<file path="src/rtl/text_term_pkg.sv">
// Shared constants, state encoding and byte classification for the text terminal.
package text_term_pkg;

    localparam logic [7:0] CH_BS    = 8'h08;
    localparam logic [7:0] CH_LF    = 8'h0A;
    localparam logic [7:0] CH_FF    = 8'h0C;
    localparam logic [7:0] CH_CR    = 8'h0D;
    localparam logic [7:0] CH_SPACE = 8'h20;

    typedef enum logic [1:0] {
        IDLE    = 2'd0,
        EXEC    = 2'd1,
        CLRSCR  = 2'd2,
        CLRLINE = 2'd3
    } term_state_t;

    // Bytes that are drawn as glyphs: 0x20..0x7E plus the whole upper half.
    function automatic logic is_printable(input logic [7:0] b);
        return ((b >= 8'h20) && (b <= 8'h7E)) || b[7];
    endfunction

endpackage

</file>
<file path="src/rtl/text_cursor_counter.sv">
// Row/column cursor with wrap-around stepping and linear cell index outputs.
// Wrap is detected by comparing against the last row/column, never by modulo.
module text_cursor_counter
    import text_term_pkg::*;
#(
    parameter int COLS   = 80,
    parameter int ROWS   = 30,
    parameter int ADDR_W = 12
) (
    input  logic              clk,
    input  logic              rst_n,
    input  logic              home,
    input  logic              dec,
    input  logic              inc,
    input  logic              col_zero,
    input  logic              next_row,
    output logic [ADDR_W-1:0] index,
    output logic [ADDR_W-1:0] prev_index,
    output logic [ADDR_W-1:0] next_row_base,
    output logic              inc_wraps_row
);

    localparam int RW = (ROWS > 1) ? $clog2(ROWS) : 1;
    localparam int CW = (COLS > 1) ? $clog2(COLS) : 1;

    logic [RW-1:0] row;
    logic [CW-1:0] col;
    logic          last_col;
    logic          last_row;
    logic [RW-1:0] row_inc;
    logic [RW-1:0] row_dec;

    assign last_col = (col == CW'(COLS - 1));
    assign last_row = (row == RW'(ROWS - 1));
    assign row_inc  = last_row ? '0 : row + RW'(1);
    assign row_dec  = (row == '0) ? RW'(ROWS - 1) : row - RW'(1);

    assign index         = ADDR_W'(row) * ADDR_W'(COLS) + ADDR_W'(col);
    // Cell one step back; at column 0 that is the last column of the previous row.
    assign prev_index    = (col == '0) ? ADDR_W'(row_dec) * ADDR_W'(COLS) + ADDR_W'(COLS - 1)
                                       : index - ADDR_W'(1);
    assign next_row_base = ADDR_W'(row_inc) * ADDR_W'(COLS);
    assign inc_wraps_row = last_col;

    // Cursor update; controls are mutually exclusive in practice, home dominates.
    always_ff @(posedge clk or negedge rst_n) begin
        if (!rst_n) begin
            row <= '0;
            col <= '0;
        end else if (home) begin
            row <= '0;
            col <= '0;
        end else if (dec) begin
            if (col == '0) begin
                col <= CW'(COLS - 1);
                row <= row_dec;
            end else begin
                col <= col - CW'(1);
            end
        end else if (inc) begin
            if (last_col) begin
                col <= '0;
                row <= row_inc;
            end else begin
                col <= col + CW'(1);
            end
        end else if (col_zero) begin
            col <= '0;
        end else if (next_row) begin
            row <= row_inc;
        end
    end

endmodule

</file>
<file path="src/rtl/text_terminal_writer.sv">
// Byte-stream terminal engine: turns received characters into text buffer writes,
// tracks the cursor and interprets BS, CR, LF and FF.
// Optional build macro TERM_CLEAR_LINE_EN: every entry onto a new row blanks that row.
//
// Byte handshake: a byte transfers in any cycle where i_Byte_Valid and o_Byte_Ready
// are both high; o_Byte_Ready is high only in IDLE, and i_Byte must be held with
// i_Byte_Valid until that cycle. Move pulses are only honoured in IDLE when no byte
// transfers in the same cycle.
module text_terminal_writer
    import text_term_pkg::*;
#(
    parameter int COLS   = 80,
    parameter int ROWS   = 30,
    parameter int ADDR_W = 12
) (
    input  logic              i_Clk,
    input  logic              i_Rst_L,
    input  logic [7:0]        i_Byte,
    input  logic              i_Byte_Valid,
    output logic              o_Byte_Ready,
    input  logic              i_Cmd_Home,
    input  logic              i_Cmd_Left,
    input  logic              i_Cmd_Right,
    input  logic              i_Cmd_Down,
    output logic              o_Wr_En,
    output logic [ADDR_W-1:0] o_Wr_Addr,
    output logic [7:0]        o_Wr_Data,
    output logic [ADDR_W-1:0] o_Cursor,
    output logic              o_Busy
);

`ifdef TERM_CLEAR_LINE_EN
    localparam bit CLR_LINE_EN = 1'b1;
`else
    localparam bit CLR_LINE_EN = 1'b0;
`endif

    localparam logic [ADDR_W-1:0] LAST_ADDR = ADDR_W'(COLS * ROWS - 1);
    localparam logic [ADDR_W-1:0] LAST_COL  = ADDR_W'(COLS - 1);

    term_state_t       state;
    logic [7:0]        byte_q;
    logic [ADDR_W-1:0] clr_cnt;

    logic              accept;
    logic              move_ok;
    logic              in_exec;
    logic              clr_done;
    logic              down_take;
    logic              exec_new_row;
    logic              c_home;
    logic              c_dec;
    logic              c_inc;
    logic              c_col_zero;
    logic              c_next_row;
    logic [ADDR_W-1:0] prev_index;
    logic [ADDR_W-1:0] next_row_base;
    logic              inc_wraps_row;

    assign o_Busy = (state != IDLE);

    // Decode this cycle's cursor action from the state, latched byte and move pulses.
    always_comb begin
        accept       = (state == IDLE) && i_Byte_Valid;
        move_ok      = (state == IDLE) && !i_Byte_Valid;
        in_exec      = (state == EXEC);
        clr_done     = (state == CLRSCR) && (o_Wr_Addr == LAST_ADDR);
        down_take    = move_ok && i_Cmd_Down && !i_Cmd_Home && !i_Cmd_Left && !i_Cmd_Right;
        exec_new_row = (is_printable(byte_q) && inc_wraps_row) || (byte_q == CH_LF);

        c_home     = (move_ok && i_Cmd_Home) || clr_done;
        c_dec      = (move_ok && !i_Cmd_Home && i_Cmd_Left)
                   || (in_exec && (byte_q == CH_BS));
        c_inc      = (move_ok && !i_Cmd_Home && !i_Cmd_Left && i_Cmd_Right)
                   || (in_exec && is_printable(byte_q));
        c_col_zero = in_exec && (byte_q == CH_CR);
        c_next_row = down_take || (in_exec && (byte_q == CH_LF));
    end

    text_cursor_counter #(
        .COLS   (COLS),
        .ROWS   (ROWS),
        .ADDR_W (ADDR_W)
    ) u_cursor (
        .clk           (i_Clk),
        .rst_n         (i_Rst_L),
        .home          (c_home),
        .dec           (c_dec),
        .inc           (c_inc),
        .col_zero      (c_col_zero),
        .next_row      (c_next_row),
        .index         (o_Cursor),
        .prev_index    (prev_index),
        .next_row_base (next_row_base),
        .inc_wraps_row (inc_wraps_row)
    );

    // Control FSM; the write port is registered so a byte's write lands the cycle after acceptance.
    always_ff @(posedge i_Clk or negedge i_Rst_L) begin
        if (!i_Rst_L) begin
            state        <= IDLE;
            byte_q       <= '0;
            clr_cnt      <= '0;
            o_Byte_Ready <= 1'b1;
            o_Wr_En      <= 1'b0;
            o_Wr_Addr    <= '0;
            o_Wr_Data    <= '0;
        end else begin
            case (state)
                IDLE: begin
                    if (accept) begin
                        byte_q       <= i_Byte;
                        o_Byte_Ready <= 1'b0;
                        if (i_Byte == CH_FF) begin
                            state     <= CLRSCR;
                            o_Wr_En   <= 1'b1;
                            o_Wr_Addr <= '0;
                            o_Wr_Data <= CH_SPACE;
                        end else begin
                            state <= EXEC;
                            if (is_printable(i_Byte)) begin
                                o_Wr_En   <= 1'b1;
                                o_Wr_Addr <= o_Cursor;
                                o_Wr_Data <= i_Byte;
                            end else if (i_Byte == CH_BS) begin
                                o_Wr_En   <= 1'b1;
                                o_Wr_Addr <= prev_index;
                                o_Wr_Data <= CH_SPACE;
                            end
                        end
                    end else if (CLR_LINE_EN && down_take) begin
                        state        <= CLRLINE;
                        o_Byte_Ready <= 1'b0;
                        o_Wr_En      <= 1'b1;
                        o_Wr_Addr    <= next_row_base;
                        o_Wr_Data    <= CH_SPACE;
                        clr_cnt      <= '0;
                    end
                end
                EXEC: begin
                    if (CLR_LINE_EN && exec_new_row) begin
                        state     <= CLRLINE;
                        o_Wr_En   <= 1'b1;
                        o_Wr_Addr <= next_row_base;
                        o_Wr_Data <= CH_SPACE;
                        clr_cnt   <= '0;
                    end else begin
                        state        <= IDLE;
                        o_Wr_En      <= 1'b0;
                        o_Byte_Ready <= 1'b1;
                    end
                end
                CLRSCR: begin
                    if (clr_done) begin
                        state        <= IDLE;
                        o_Wr_En      <= 1'b0;
                        o_Byte_Ready <= 1'b1;
                    end else begin
                        o_Wr_Addr <= o_Wr_Addr + ADDR_W'(1);
                    end
                end
                CLRLINE: begin
                    if (clr_cnt == LAST_COL) begin
                        state        <= IDLE;
                        o_Wr_En      <= 1'b0;
                        o_Byte_Ready <= 1'b1;
                    end else begin
                        o_Wr_Addr <= o_Wr_Addr + ADDR_W'(1);
                        clr_cnt   <= clr_cnt + ADDR_W'(1);
                    end
                end
                default: begin
                    state        <= IDLE;
                    o_Wr_En      <= 1'b0;
                    o_Byte_Ready <= 1'b1;
                end
            endcase
        end
    end

endmodule

</file>
<file path="config.mk">
export PLATFORM = asap7
export DESIGN_NAME = text_terminal_writer
export DESIGN_NICKNAME = d
export VERILOG_FILES = /design/src/rtl/text_term_pkg.sv /design/src/rtl/text_cursor_counter.sv /design/src/rtl/text_terminal_writer.sv
export SDC_FILE = /design/constraint.sdc
export NUM_CORES = 1
export LEC_CHECK = 0
export BUFFER_PORTS_ARGS = -buffer_cell BUFx2_ASAP7_75t_R
export CORE_MARGIN = 1
export CORE_UTILIZATION = 50
export CORNER = TC
export CTS_BUF_LIST = BUFx8_ASAP7_75t_R
export DETAILED_ROUTE_END_ITERATION = 6
export MAX_ROUTING_LAYER = M5
export PLACE_DENSITY_LB_ADDON = 0.2
export SYNTH_ARGS = -nofsm -noshare
export SYNTH_HDL_FRONTEND = slang
export SYNTH_SLANG_ARGS = --single-unit
</file>
<file path="constraint.sdc">
# times in ps, capacitances in fF
create_clock -name i_Clk -period 1140 [get_ports i_Clk]
set_input_delay 228 -clock i_Clk [delete_from_list [all_inputs] [get_ports i_Clk]]
set_output_delay 228 -clock i_Clk [all_outputs]
set_load 10 [all_outputs]
</file>
==> results of run 1 <==
[layout make-up]
cell class	instances	area (sq um)	area share, %
Tap cell	80	2.333	3.404
Clock buffer	5	0.8748	1.276
Clock inverter	3	0.2333	0.3404
Timing Repair Buffer	49	3.572	5.212
Tie cell	56	2.449	3.574
Sequential cell	56	21.23	30.97
Multi-Input combinational cell	322	34.73	50.67
Inverter	71	3.120	4.552
[layout by cell type, fill, tap and decap left out, types with 2 or more instances in the layout]
cell	Yosys	layout
AND2x2	19	19
AND3x1	25	25
AND4x1	9	9
AND4x2	2	2
AND5x1	4	4
AO21x1	35	35
AO221x1	11	11
AO22x1	2	2
AO32x1	18	18
AO33x2	2	2
AOI211x1	3	3
AOI21x1	11	11
AOI22x1	2	2
BUFx2	20	49
BUFx8	0	5
DFFASRHQNx1	56	56
FAx1	3	3
INVx1	70	71
NAND2x1	21	21
NOR2x1	27	27
OA211x2	7	7
OA21x2	24	24
OA22x2	2	2
OAI21x1	18	18
OR2x2	7	7
OR3x1	22	22
OR4x1	9	9
OR5x1	7	7
TIEHIx1	1	56
XNOR2x2	15	15
XOR2x2	7	7
[layer usage]
layer | part of all wire, % | track usage, % | vias up
M6 | 0 | - | 0
M1 | - | - | 1791
M5 | 2.8 | 2.226 | 0
M4 | 7.6 | 1.801 | 40
M3 | 51 | 18.94 | 254
M7 | 0 | - | -
M2 | 39 | 21.09 | 2709
[critical path: cells and delay by family (launching register included)]
family                     cells  cell delay, ps
and+or+nand+nor                1              26
buffers and inverters          4             166
AOI/OAI and AO/OA              1              37
adders and majority gates      1             135
xor gates and xnor gates       1              40
DFF                            1             100
[worst max path at each step]
stage                   to  slack, ps  cells after the start
2_1_floorplan  o_Cursor[6]        503                      5
3_3_place_gp   o_Cursor[9]        423                      8
3_5_place_dp   o_Cursor[9]        417                      8
4_1_cts        o_Cursor[9]        357                      8
5_1_grt        o_Cursor[9]        336                      8
6_report       o_Cursor[9]        352                      8
[state kept, by name (all words and copies together) (netlist names)]
name and flops:
o_Wr_Data 8, o_Byte_Ready 1, o_Wr_En 1, u_cursor.col 7
state 2, o_Wr_Addr 12, byte_q 8, clr_cnt 12
u_cursor.row 5
[power groups by stage]
| stage | sequential [W] | clock [W] | combinational [W] |
|---|---|---|---|
| CTS | 0.0000376 | 0.0000369 | 0.00000577 |
| global route | 0.0000375 | 0.0000386 | 0.00000624 |
| finish | 0.0000376 | 0.0000363 | 0.00000584 |
| detailed placement | 0.0000387 | 0 | 0.00000576 |
| global placement | 0.0000387 | 0 | 0.00000573 |
| floorplan | 0.0000387 | 0 | 0.00000304 |
[logic make-up (layout without fill, tap and decap cells)]
family | Yosys count | after routing | synth area share (%)
AND/OR/NAND/NOR | 156 | 156 | 23.64
AO/OA/AOI/OAI | 140 | 140 | 25.90
buffers and inverters | 99 | 128 | 8.916
flip-flops | 56 | 56 | 34.53
XOR/XNOR | 22 | 22 | 5.739
adder cells (fa/ha/maj) | 4 | 4 | 1.209
other | 1 | 56 | 0.07114
[per-stage QoR]
step	hold slack, ps	setup slack (ps)	utilization, %
2_1_floorplan	55.08	503.1	-
3_3_place_gp	56.71	423.2	56.68
3_5_place_dp	58.01	416.9	56.68
4_1_cts	57.51	357.2	57.61
5_1_grt	58.76	336.2	57.61
6_report	57.53	351.8	57.61
==> impl_metrics.env, run 1 <==
export IMPL_max_cap_viol_count=0
export IMPL_power_frac_seq_pct=47.2
export IMPL_cp_required_ps=912
export IMPL_p_clk_share_pct=45.5
export IMPL_grt_first_pass_wirelength_um=2030
export IMPL_drive_gt1_share_pct=26.51
export IMPL_nFillCells=681
export IMPL_grt_usage_pct=11.79
export IMPL_final_cells=642
export IMPL_die_h_um=13.09
export IMPL_hold_end="o_Wr_En$_DFFE_PN0P_"
export IMPL_dp_cells=634
export IMPL_cts_repair_resized=0
export IMPL_dr_wl_m3_um=637
export IMPL_clock_fmax_mhz=1269
export IMPL_async_flop_share_pct=100.0
export IMPL_ys_seq_area_share_pct=34.53
export IMPL_viasPerCell=7.467
export IMPL_cts_num_sinks=56
export IMPL_synth_commonest_cells="INVx1, DFFASRHQNx1, AO21x1, NOR2x1, AND3x1"
export IMPL_hpwl_um=947.6
export IMPL_synth_top_cell_area_share_pct=34.53
export IMPL_route_detailed_drc=0
export IMPL_ys_types=44
export IMPL_grt_pass1_vias=4316
export IMPL_antenna_cells=0
export IMPL_worstSetupEndpointType="primary output"
export IMPL_vdd_drop_max_v=0.0006751
export IMPL_max_clock_path_buffers=2
export IMPL_final_max_slew_violation_count=0
export IMPL_cp_slowest_stage_delay_ps=135
export IMPL_worst_r2r_path_depth=9
export IMPL_final_area_sq_um=68.54
export IMPL_place_area_sq_um=67.43
export IMPL_setup_viol=0
export IMPL_synth_area_leaders="DFFASRHQNx1, AO21x1, INVx1"
export IMPL_core_area_sq_um=119.0
export IMPL_power_switching_w=0.00002428
export IMPL_clock_latency_ps=52
export IMPL_cts_hold_fix_buffers=0
export IMPL_clk_pin_slew_worst_paths_ps=23
export IMPL_syn_cell_area_sq_um=61.48
export IMPL_h_tree_depth=2
export IMPL_skew_ps=4.243
export IMPL_pwr_share_comb_pct=7.3
export IMPL_ios=50
export IMPL_post_route_period_util_pct=69.14
export IMPL_dr_pass1_iters=4
export IMPL_start_util_pct=51.68
export IMPL_rrSetupSlack_ps=579
export IMPL_synth_ff_type="DFFASRHQNx1"
export IMPL_finalCriticalPeriod_ps=788.2
export IMPL_finalPower_w=0.00007966
export IMPL_switching_share_pct=30.47
export IMPL_wl_m2_um=486
export IMPL_wirelength_um=1256
export IMPL_syn_to_final_growth_pct=11.48
export IMPL_synth_top_cell_by_area="DFFASRHQNx1"
export IMPL_path_max_fanout=12
export IMPL_antenna_left=0
export IMPL_internal_power_w=0.00005532
export IMPL_hold_path_class="reg -> reg"
export IMPL_yosysMostFrequentCell="INVx1"
export IMPL_first_iter_violations=136
export IMPL_worst_slew_pin_slew_ps=277.0
export IMPL_rows=40
export IMPL_grt_max_degree=57
export IMPL_drt_wirelength_per_cell_um=1.956
export IMPL_status="complete, no violations"
export IMPL_syn_avg_cell_area_sq_um=0.1286
export IMPL_nets=579
export IMPL_cp_arrival_ps=560
export IMPL_syn_instance_count=478
export IMPL_cts_buffers=5
export IMPL_min_delay_path_depth=1
export IMPL_crit_start="u_cursor.row[3]$_DFFE_PN0P_"
export IMPL_p_per_area_nw_per_um2=1162
export IMPL_crit_type="reg -> out"
export IMPL_place_gp_congestion=0.5912
export IMPL_post_cts_setup_buffers=0
export IMPL_reg2reg_to="o_Wr_Addr[10]$_DFFE_PN0P_"
export IMPL_worstPathCellList="INVx1 > FAx1 > INVx1 > AO221x1 > AND3x1 > XNOR2x2 > INVx2 > BUFx2"
export IMPL_finalHoldViolations=0
export IMPL_r2r_start="u_cursor.row[3]$_DFFE_PN0P_"
export IMPL_worst_path_most_repeated_cell="INVx1"
export IMPL_grt_overflow_total=0
export IMPL_root_buffer="BUFx8"
export IMPL_slew_headroom_pct=13.44
export IMPL_die_w_um=13.09
export IMPL_num_vias=4794
export IMPL_grt_setup_unrepaired="false"
export IMPL_routed_wl_m4_um=96
export IMPL_cts_tree="done"
export IMPL_ys_ff_latch=56
export IMPL_port_buffers=49
export IMPL_finalSetupTns_ps=0
export IMPL_p_leak_nw=61.82
export IMPL_dieArea_sq_um=171.3
export IMPL_ys_warn_count=1
export IMPL_startpoint_type="flop"
export IMPL_hp_start="o_Wr_En$_DFFE_PN0P_"
export IMPL_slowest_stage="FAx1"
No activity file was read; power rests on OpenSTA's default activity.
==> inputs of run 2 (changes only) <==
==> constraint.sdc (replaced) <==
# times in ps, capacitances in fF
create_clock -name i_Clk -period 770 [get_ports i_Clk]
set_input_delay 154 -clock i_Clk [delete_from_list [all_inputs] [get_ports i_Clk]]
set_output_delay 154 -clock i_Clk [all_outputs]
set_load 10 [all_outputs]
==> impl_metrics.env, run 2 (synthesis results as in run 1) <==
export IMPL_status="complete, no violations"
export IMPL_grt_first_pass_wirelength_um=2028
export IMPL_startpoint_type="flop"
export IMPL_pwr_share_comb_pct=7.4
export IMPL_slew_headroom_pct=32.18
export IMPL_worstSetupEndpointType="primary output"
export IMPL_drive_gt1_share_pct=26.77
export IMPL_dieArea_sq_um=171.3
export IMPL_h_tree_depth=2
export IMPL_p_clk_share_pct=45.3
export IMPL_start_util_pct=51.68
export IMPL_setup_viol=0
export IMPL_dr_pass1_iters=6
export IMPL_grt_pass1_vias=4316
export IMPL_layout_cells_most_common="INVx1"
export IMPL_power_frac_seq_pct=47.3
export IMPL_p_per_area_nw_per_um2=1712
export IMPL_cts_hold_fix_buffers=0
export IMPL_cp_slowest_stage_delay_ps=134
export IMPL_place_gp_congestion=0.5888
export IMPL_hpwl_um=937.4
export IMPL_skew_ps=3.830
export IMPL_fin_hold_ws_ps=56.00
export IMPL_slowest_stage="FAx1"
export IMPL_wirelength_um=1232
export IMPL_port_buffers=49
export IMPL_nets=581
export IMPL_path_max_fanout=12
export IMPL_syn_to_final_growth_pct=11.76
export IMPL_antenna_cells=0
export IMPL_cp_required_ps=616
export IMPL_post_route_period_util_pct=92.66
export IMPL_finalPower_w=0.0001176
export IMPL_root_buffer="BUFx8"
export IMPL_core_area_sq_um=119.0
export IMPL_num_vias=4731
export IMPL_most_common_layout_cells="INVx1, DFFASRHQNx1, TIEHIx1"
export IMPL_crit_type="reg -> out"
export IMPL_hold_path_class="reg -> reg"
export IMPL_rows=40
export IMPL_post_cts_setup_buffers=0
export IMPL_route_detailed_drc=0
export IMPL_die_h_um=13.09
export IMPL_grt_setup_unrepaired="false"
export IMPL_clock_fmax_mhz=1402
export IMPL_clock_latency_ps=51
export IMPL_worst_path_most_repeated_cell="INVx1"
export IMPL_cts_repair_resized=0
export IMPL_drt_wirelength_per_cell_um=1.913
export IMPL_final_max_slew_violation_count=0
export IMPL_clk_pin_slew_worst_paths_ps=22
export IMPL_ios=50
export IMPL_antenna_left=0
export IMPL_finalHoldViolations=0
export IMPL_worstPathCellList="INVx1 > FAx1 > INVx1 > AO221x1 > AND3x1 > XNOR2x2 > INVx2 > BUFx2"
export IMPL_critPathTopFamily="buffers and inverters"
export IMPL_finalSetupTns_ps=0
export IMPL_place_area_sq_um=67.61
export IMPL_crit_buf_inv=4
export IMPL_die_w_um=13.09
export IMPL_first_iter_violations=136
export IMPL_cp_arrival_ps=560
export IMPL_p_leak_nw=62.13
export IMPL_cts_buffers=5
export IMPL_switching_share_pct=30.24
export IMPL_cts_num_sinks=56
export IMPL_internal_power_w=0.00008200
export IMPL_vdd_drop_max_v=0.001109
export IMPL_cts_tree="done"
export IMPL_finalCriticalPeriod_ps=713.5
export IMPL_viasPerCell=7.346
export IMPL_max_clock_path_buffers=2
export IMPL_final_area_sq_um=68.72
export IMPL_max_cap_viol_count=0
export IMPL_reg_largest_list="clr_cnt x12, o_Wr_Addr x12"
export IMPL_worst_slew_pin_slew_ps=217.0
export IMPL_grt_overflow_total=0
export IMPL_grt_max_degree=57
export IMPL_grt_usage_pct=11.77
export IMPL_power_switching_w=0.00003558
run 2: cell count changes in the layout (fill, tap and decap cells not counted), sizes merged:
cell | previous run | this run
BUF | 54 | 56
run 2: stage by stage:
stage	setup slack, ps	std cells	utilization (%)
finish	56.49	644	57.76
global route	31.39	644	57.76
CTS	56.85	644	57.76
detailed placement	117.4	636	56.83
global placement	129.4	636	56.83
floorplan	145.7	533	-
run 2: worst reg2reg max path: cells and delay by family (launching register included):
kind | cells | stage delay (ps)
AO/OA/AOI/OAI | 3 | 96
XOR/XNOR | 1 | 58
adder cells (fa/ha/maj) | 1 | 135
buffers and inverters | 2 | 77
flip-flops | 1 | 101
AND/OR/NAND/NOR | 2 | 91
run 2: layer usage:
metal	share of wire (%)	track usage, %	wire length [um]
M3	51	18.67	630
M7	0	-	0
M5	3.0	2.397	37
M4	8.8	1.445	108
M2	37	21.50	456
M6	0	-	0
run 2: final timing paths:
check	slack, ps	to	cells past startpoint	startpoint
max in group asynchronous	534	o_Byte_Ready$_DFFE_PN1P_	2	i_Rst_L
hold / removal	56	o_Wr_En$_DFFE_PN0P_	1	o_Wr_En$_DFFE_PN0P_
setup / recovery	56	o_Cursor[9]	8	u_cursor.row[3]$_DFFE_PN0P_
min in group asynchronous	130	o_Wr_Data[6]$_DFFE_PN0P_	2	i_Rst_L
hold reg to reg	56	o_Wr_En$_DFFE_PN0P_	1	o_Wr_En$_DFFE_PN0P_
setup reg to reg	208	o_Wr_Addr[10]$_DFFE_PN0P_	9	u_cursor.row[3]$_DFFE_PN0P_
run 2: layout make-up:
cell class                 count  area, sq um
clock buffer                   5       0.8748
clock inverter                 3       0.2333
fill                         675        50.26
inverter                      71        3.120
multi-input combinational    322        34.73
sequential                    56        21.23
tap                           80        2.333
tie                           56        2.449
timing repair buffer          51        3.747
run 2: power groups by stage:
stage	registers [W]	logic, W	clock network, W
final	0.0000556	0.00000869	0.0000533
after global routing	0.0000556	0.00000930	0.0000568
after CTS	0.0000556	0.00000864	0.0000549
after detailed placement	0.0000573	0.00000863	0
after global placement	0.0000573	0.00000860	0
after floorplan	0.0000573	0.00000447	0
==> inputs of run 3 (changes only) <==
--- a/config.mk
+++ b/config.mk
@@ -5,7 +5,8 @@
 export SDC_FILE = /design/constraint.sdc
 export NUM_CORES = 1
 export LEC_CHECK = 0
-export BUFFER_PORTS_ARGS = -buffer_cell BUFx2_ASAP7_75t_R
+export BUFFER_PORTS_ARGS = -buffer_cell BUFx4_ASAP7_75t_R
+export CAP_MARGIN = 20
 export CORE_MARGIN = 1
 export CORE_UTILIZATION = 50
 export CORNER = TC
==> impl_metrics.env, run 3 (synthesis results as in run 1) <==
export IMPL_wl_m2_um=481
export IMPL_cts_hold_fix_buffers=0
export IMPL_reg2reg_to="o_Wr_Addr[10]$_DFFE_PN0P_"
export IMPL_viasPerCell=7.370
export IMPL_h_tree_depth=2
export IMPL_layout_cells_most_common="INVx1"
export IMPL_maxUsedRoutingLayer="M5"
export IMPL_start_util_pct=51.68
export IMPL_clk_pin_slew_worst_paths_ps=21
export IMPL_min_delay_path_depth=1
export IMPL_cp_required_ps=616
export IMPL_grt_pass1_vias=4318
export IMPL_antenna_cells=0
export IMPL_skew_ps=3.441
export IMPL_crit_start="u_cursor.row[3]$_DFFE_PN0P_"
export IMPL_power_frac_seq_pct=47.1
export IMPL_ios=50
export IMPL_internal_power_w=0.00008259
export IMPL_power_switching_w=0.00003529
export IMPL_dr_wl_m3_um=632
export IMPL_switching_share_pct=29.92
export IMPL_dp_cells=635
export IMPL_max_cap_viol_count=0
export IMPL_core_area_sq_um=119.0
export IMPL_finalPower_w=0.0001180
export IMPL_die_h_um=13.09
export IMPL_reg_largest_list="clr_cnt x12, o_Wr_Addr x12"
export IMPL_routed_wl_m4_um=91
export IMPL_hold_path_class="reg -> reg"
export IMPL_clock_fmax_mhz=1405
export IMPL_p_per_area_nw_per_um2=1684
export IMPL_post_cts_setup_buffers=0
export IMPL_first_iter_violations=165
export IMPL_clock_latency_ps=51
export IMPL_antenna_left=0
export IMPL_cts_tree="done"
export IMPL_status="complete, no violations"
export IMPL_post_route_period_util_pct=92.43
export IMPL_die_w_um=13.09
export IMPL_startpoint_type="flop"
export IMPL_hpwl_um=929.7
export IMPL_dr_pass1_iters=4
export IMPL_port_buffers=49
export IMPL_cts_repair_resized=0
export IMPL_grt_max_degree=57
export IMPL_grt_setup_unrepaired="false"
export IMPL_cp_arrival_ps=558
export IMPL_hold_end="o_Wr_En$_DFFE_PN0P_"
export IMPL_dieArea_sq_um=171.3
export IMPL_final_max_slew_violation_count=0
export IMPL_p_leak_nw=66.23
export IMPL_rows=40
export IMPL_syn_to_final_growth_pct=13.94
export IMPL_finalCriticalPeriod_ps=711.7
export IMPL_root_buffer="BUFx8"
export IMPL_max_clock_path_buffers=2
export IMPL_num_vias=4739
export IMPL_place_gp_congestion=0.5861
export IMPL_rrSetupSlack_ps=205
export IMPL_cts_buffers=5
export IMPL_drt_wirelength_per_cell_um=1.932
export IMPL_route_detailed_drc=0
export IMPL_grt_first_pass_wirelength_um=2017
export IMPL_drive_gt1_share_pct=26.64
export IMPL_worst_r2r_path_depth=9
export IMPL_crit_type="reg -> out"
export IMPL_slew_headroom_pct=31.63
export IMPL_wirelength_um=1242
export IMPL_setup_viol=0
export IMPL_pwr_share_comb_pct=7.9
export IMPL_worst_slew_pin_slew_ps=218.8
export IMPL_hp_start="o_Wr_En$_DFFE_PN0P_"
export IMPL_worstSetupEndpointType="primary output"
export IMPL_finalSetupTns_ps=0
export IMPL_vdd_drop_max_v=0.001080
export IMPL_p_clk_share_pct=45.0
export IMPL_cts_num_sinks=56
export IMPL_grt_usage_pct=11.72
export IMPL_nets=580
export IMPL_final_cells=643
export IMPL_grt_overflow_total=0
export IMPL_path_max_fanout=12
export IMPL_most_common_layout_cells="INVx1, DFFASRHQNx1, TIEHIx1"
export IMPL_finalHoldViolations=0
export IMPL_r2r_start="u_cursor.row[3]$_DFFE_PN0P_"
## run 3: critical path, stage by stage, from the launching register on
cell and delay (ps):
DFFASRHQNx1 101, INVx1 63, FAx1 135, INVx1 50, AO221x1 36, AND3x1 26, XNOR2x2 40, INVx2 14
BUFx4 37
## run 3: worst max path at each step
stage | to | slack (ps) | depth (start not counted)
2_1_floorplan | o_Wr_Addr[10]$_DFFE_PN0P_ | 146 | 10
3_3_place_gp | o_Cursor[9] | 133 | 8
3_5_place_dp | o_Cursor[9] | 120 | 8
4_1_cts | o_Cursor[9] | 62 | 8
5_1_grt | o_Cursor[9] | 39 | 8
6_report | o_Cursor[9] | 58 | 8
## run 3: final cells by class
| type | count | area [sq um] |
|---|---|---|
| clock buffers | 5 | 0.8748 |
| tie cells | 56 | 2.449 |
| clock inverters | 3 | 0.2333 |
| repair buffers | 50 | 5.088 |
| flip-flops and latches | 56 | 21.23 |
| inverters | 71 | 3.120 |
| fillers | 679 | 48.92 |
| multi-input cells | 322 | 34.73 |
| well taps | 80 | 2.333 |
## run 3: power by group through the flow
stage	sequential [W]	combinational, W	clock, W
after floorplan	0.0000573	0.00000447	0
final	0.0000556	0.00000933	0.0000530
after detailed placement	0.0000573	0.00000925	0
after global routing	0.0000556	0.00000992	0.0000562
after CTS	0.0000556	0.00000927	0.0000542
after global placement	0.0000573	0.00000919	0
## run 3: per-layer routing
metal	global-route usage, %	vias to the layer above
M7	-	-
M6	-	0
M5	2.642	0
M4	1.587	40
M3	18.26	221
M2	21.45	2685
M1	-	1793
## run 3: per-stage QoR
step           area, sq um  hold WS, ps  utilization [%]  setup WS (ps)
5_1_grt              70.06        58.38            58.88          39.40
3_5_place_dp         68.95        57.33            57.95          120.2
4_1_cts              70.06        56.79            58.88          62.23
3_3_place_gp         68.95        56.78            57.95          133.4
6_report             70.06        56.94            58.88          58.31
2_1_floorplan        63.89        55.08                -          145.7
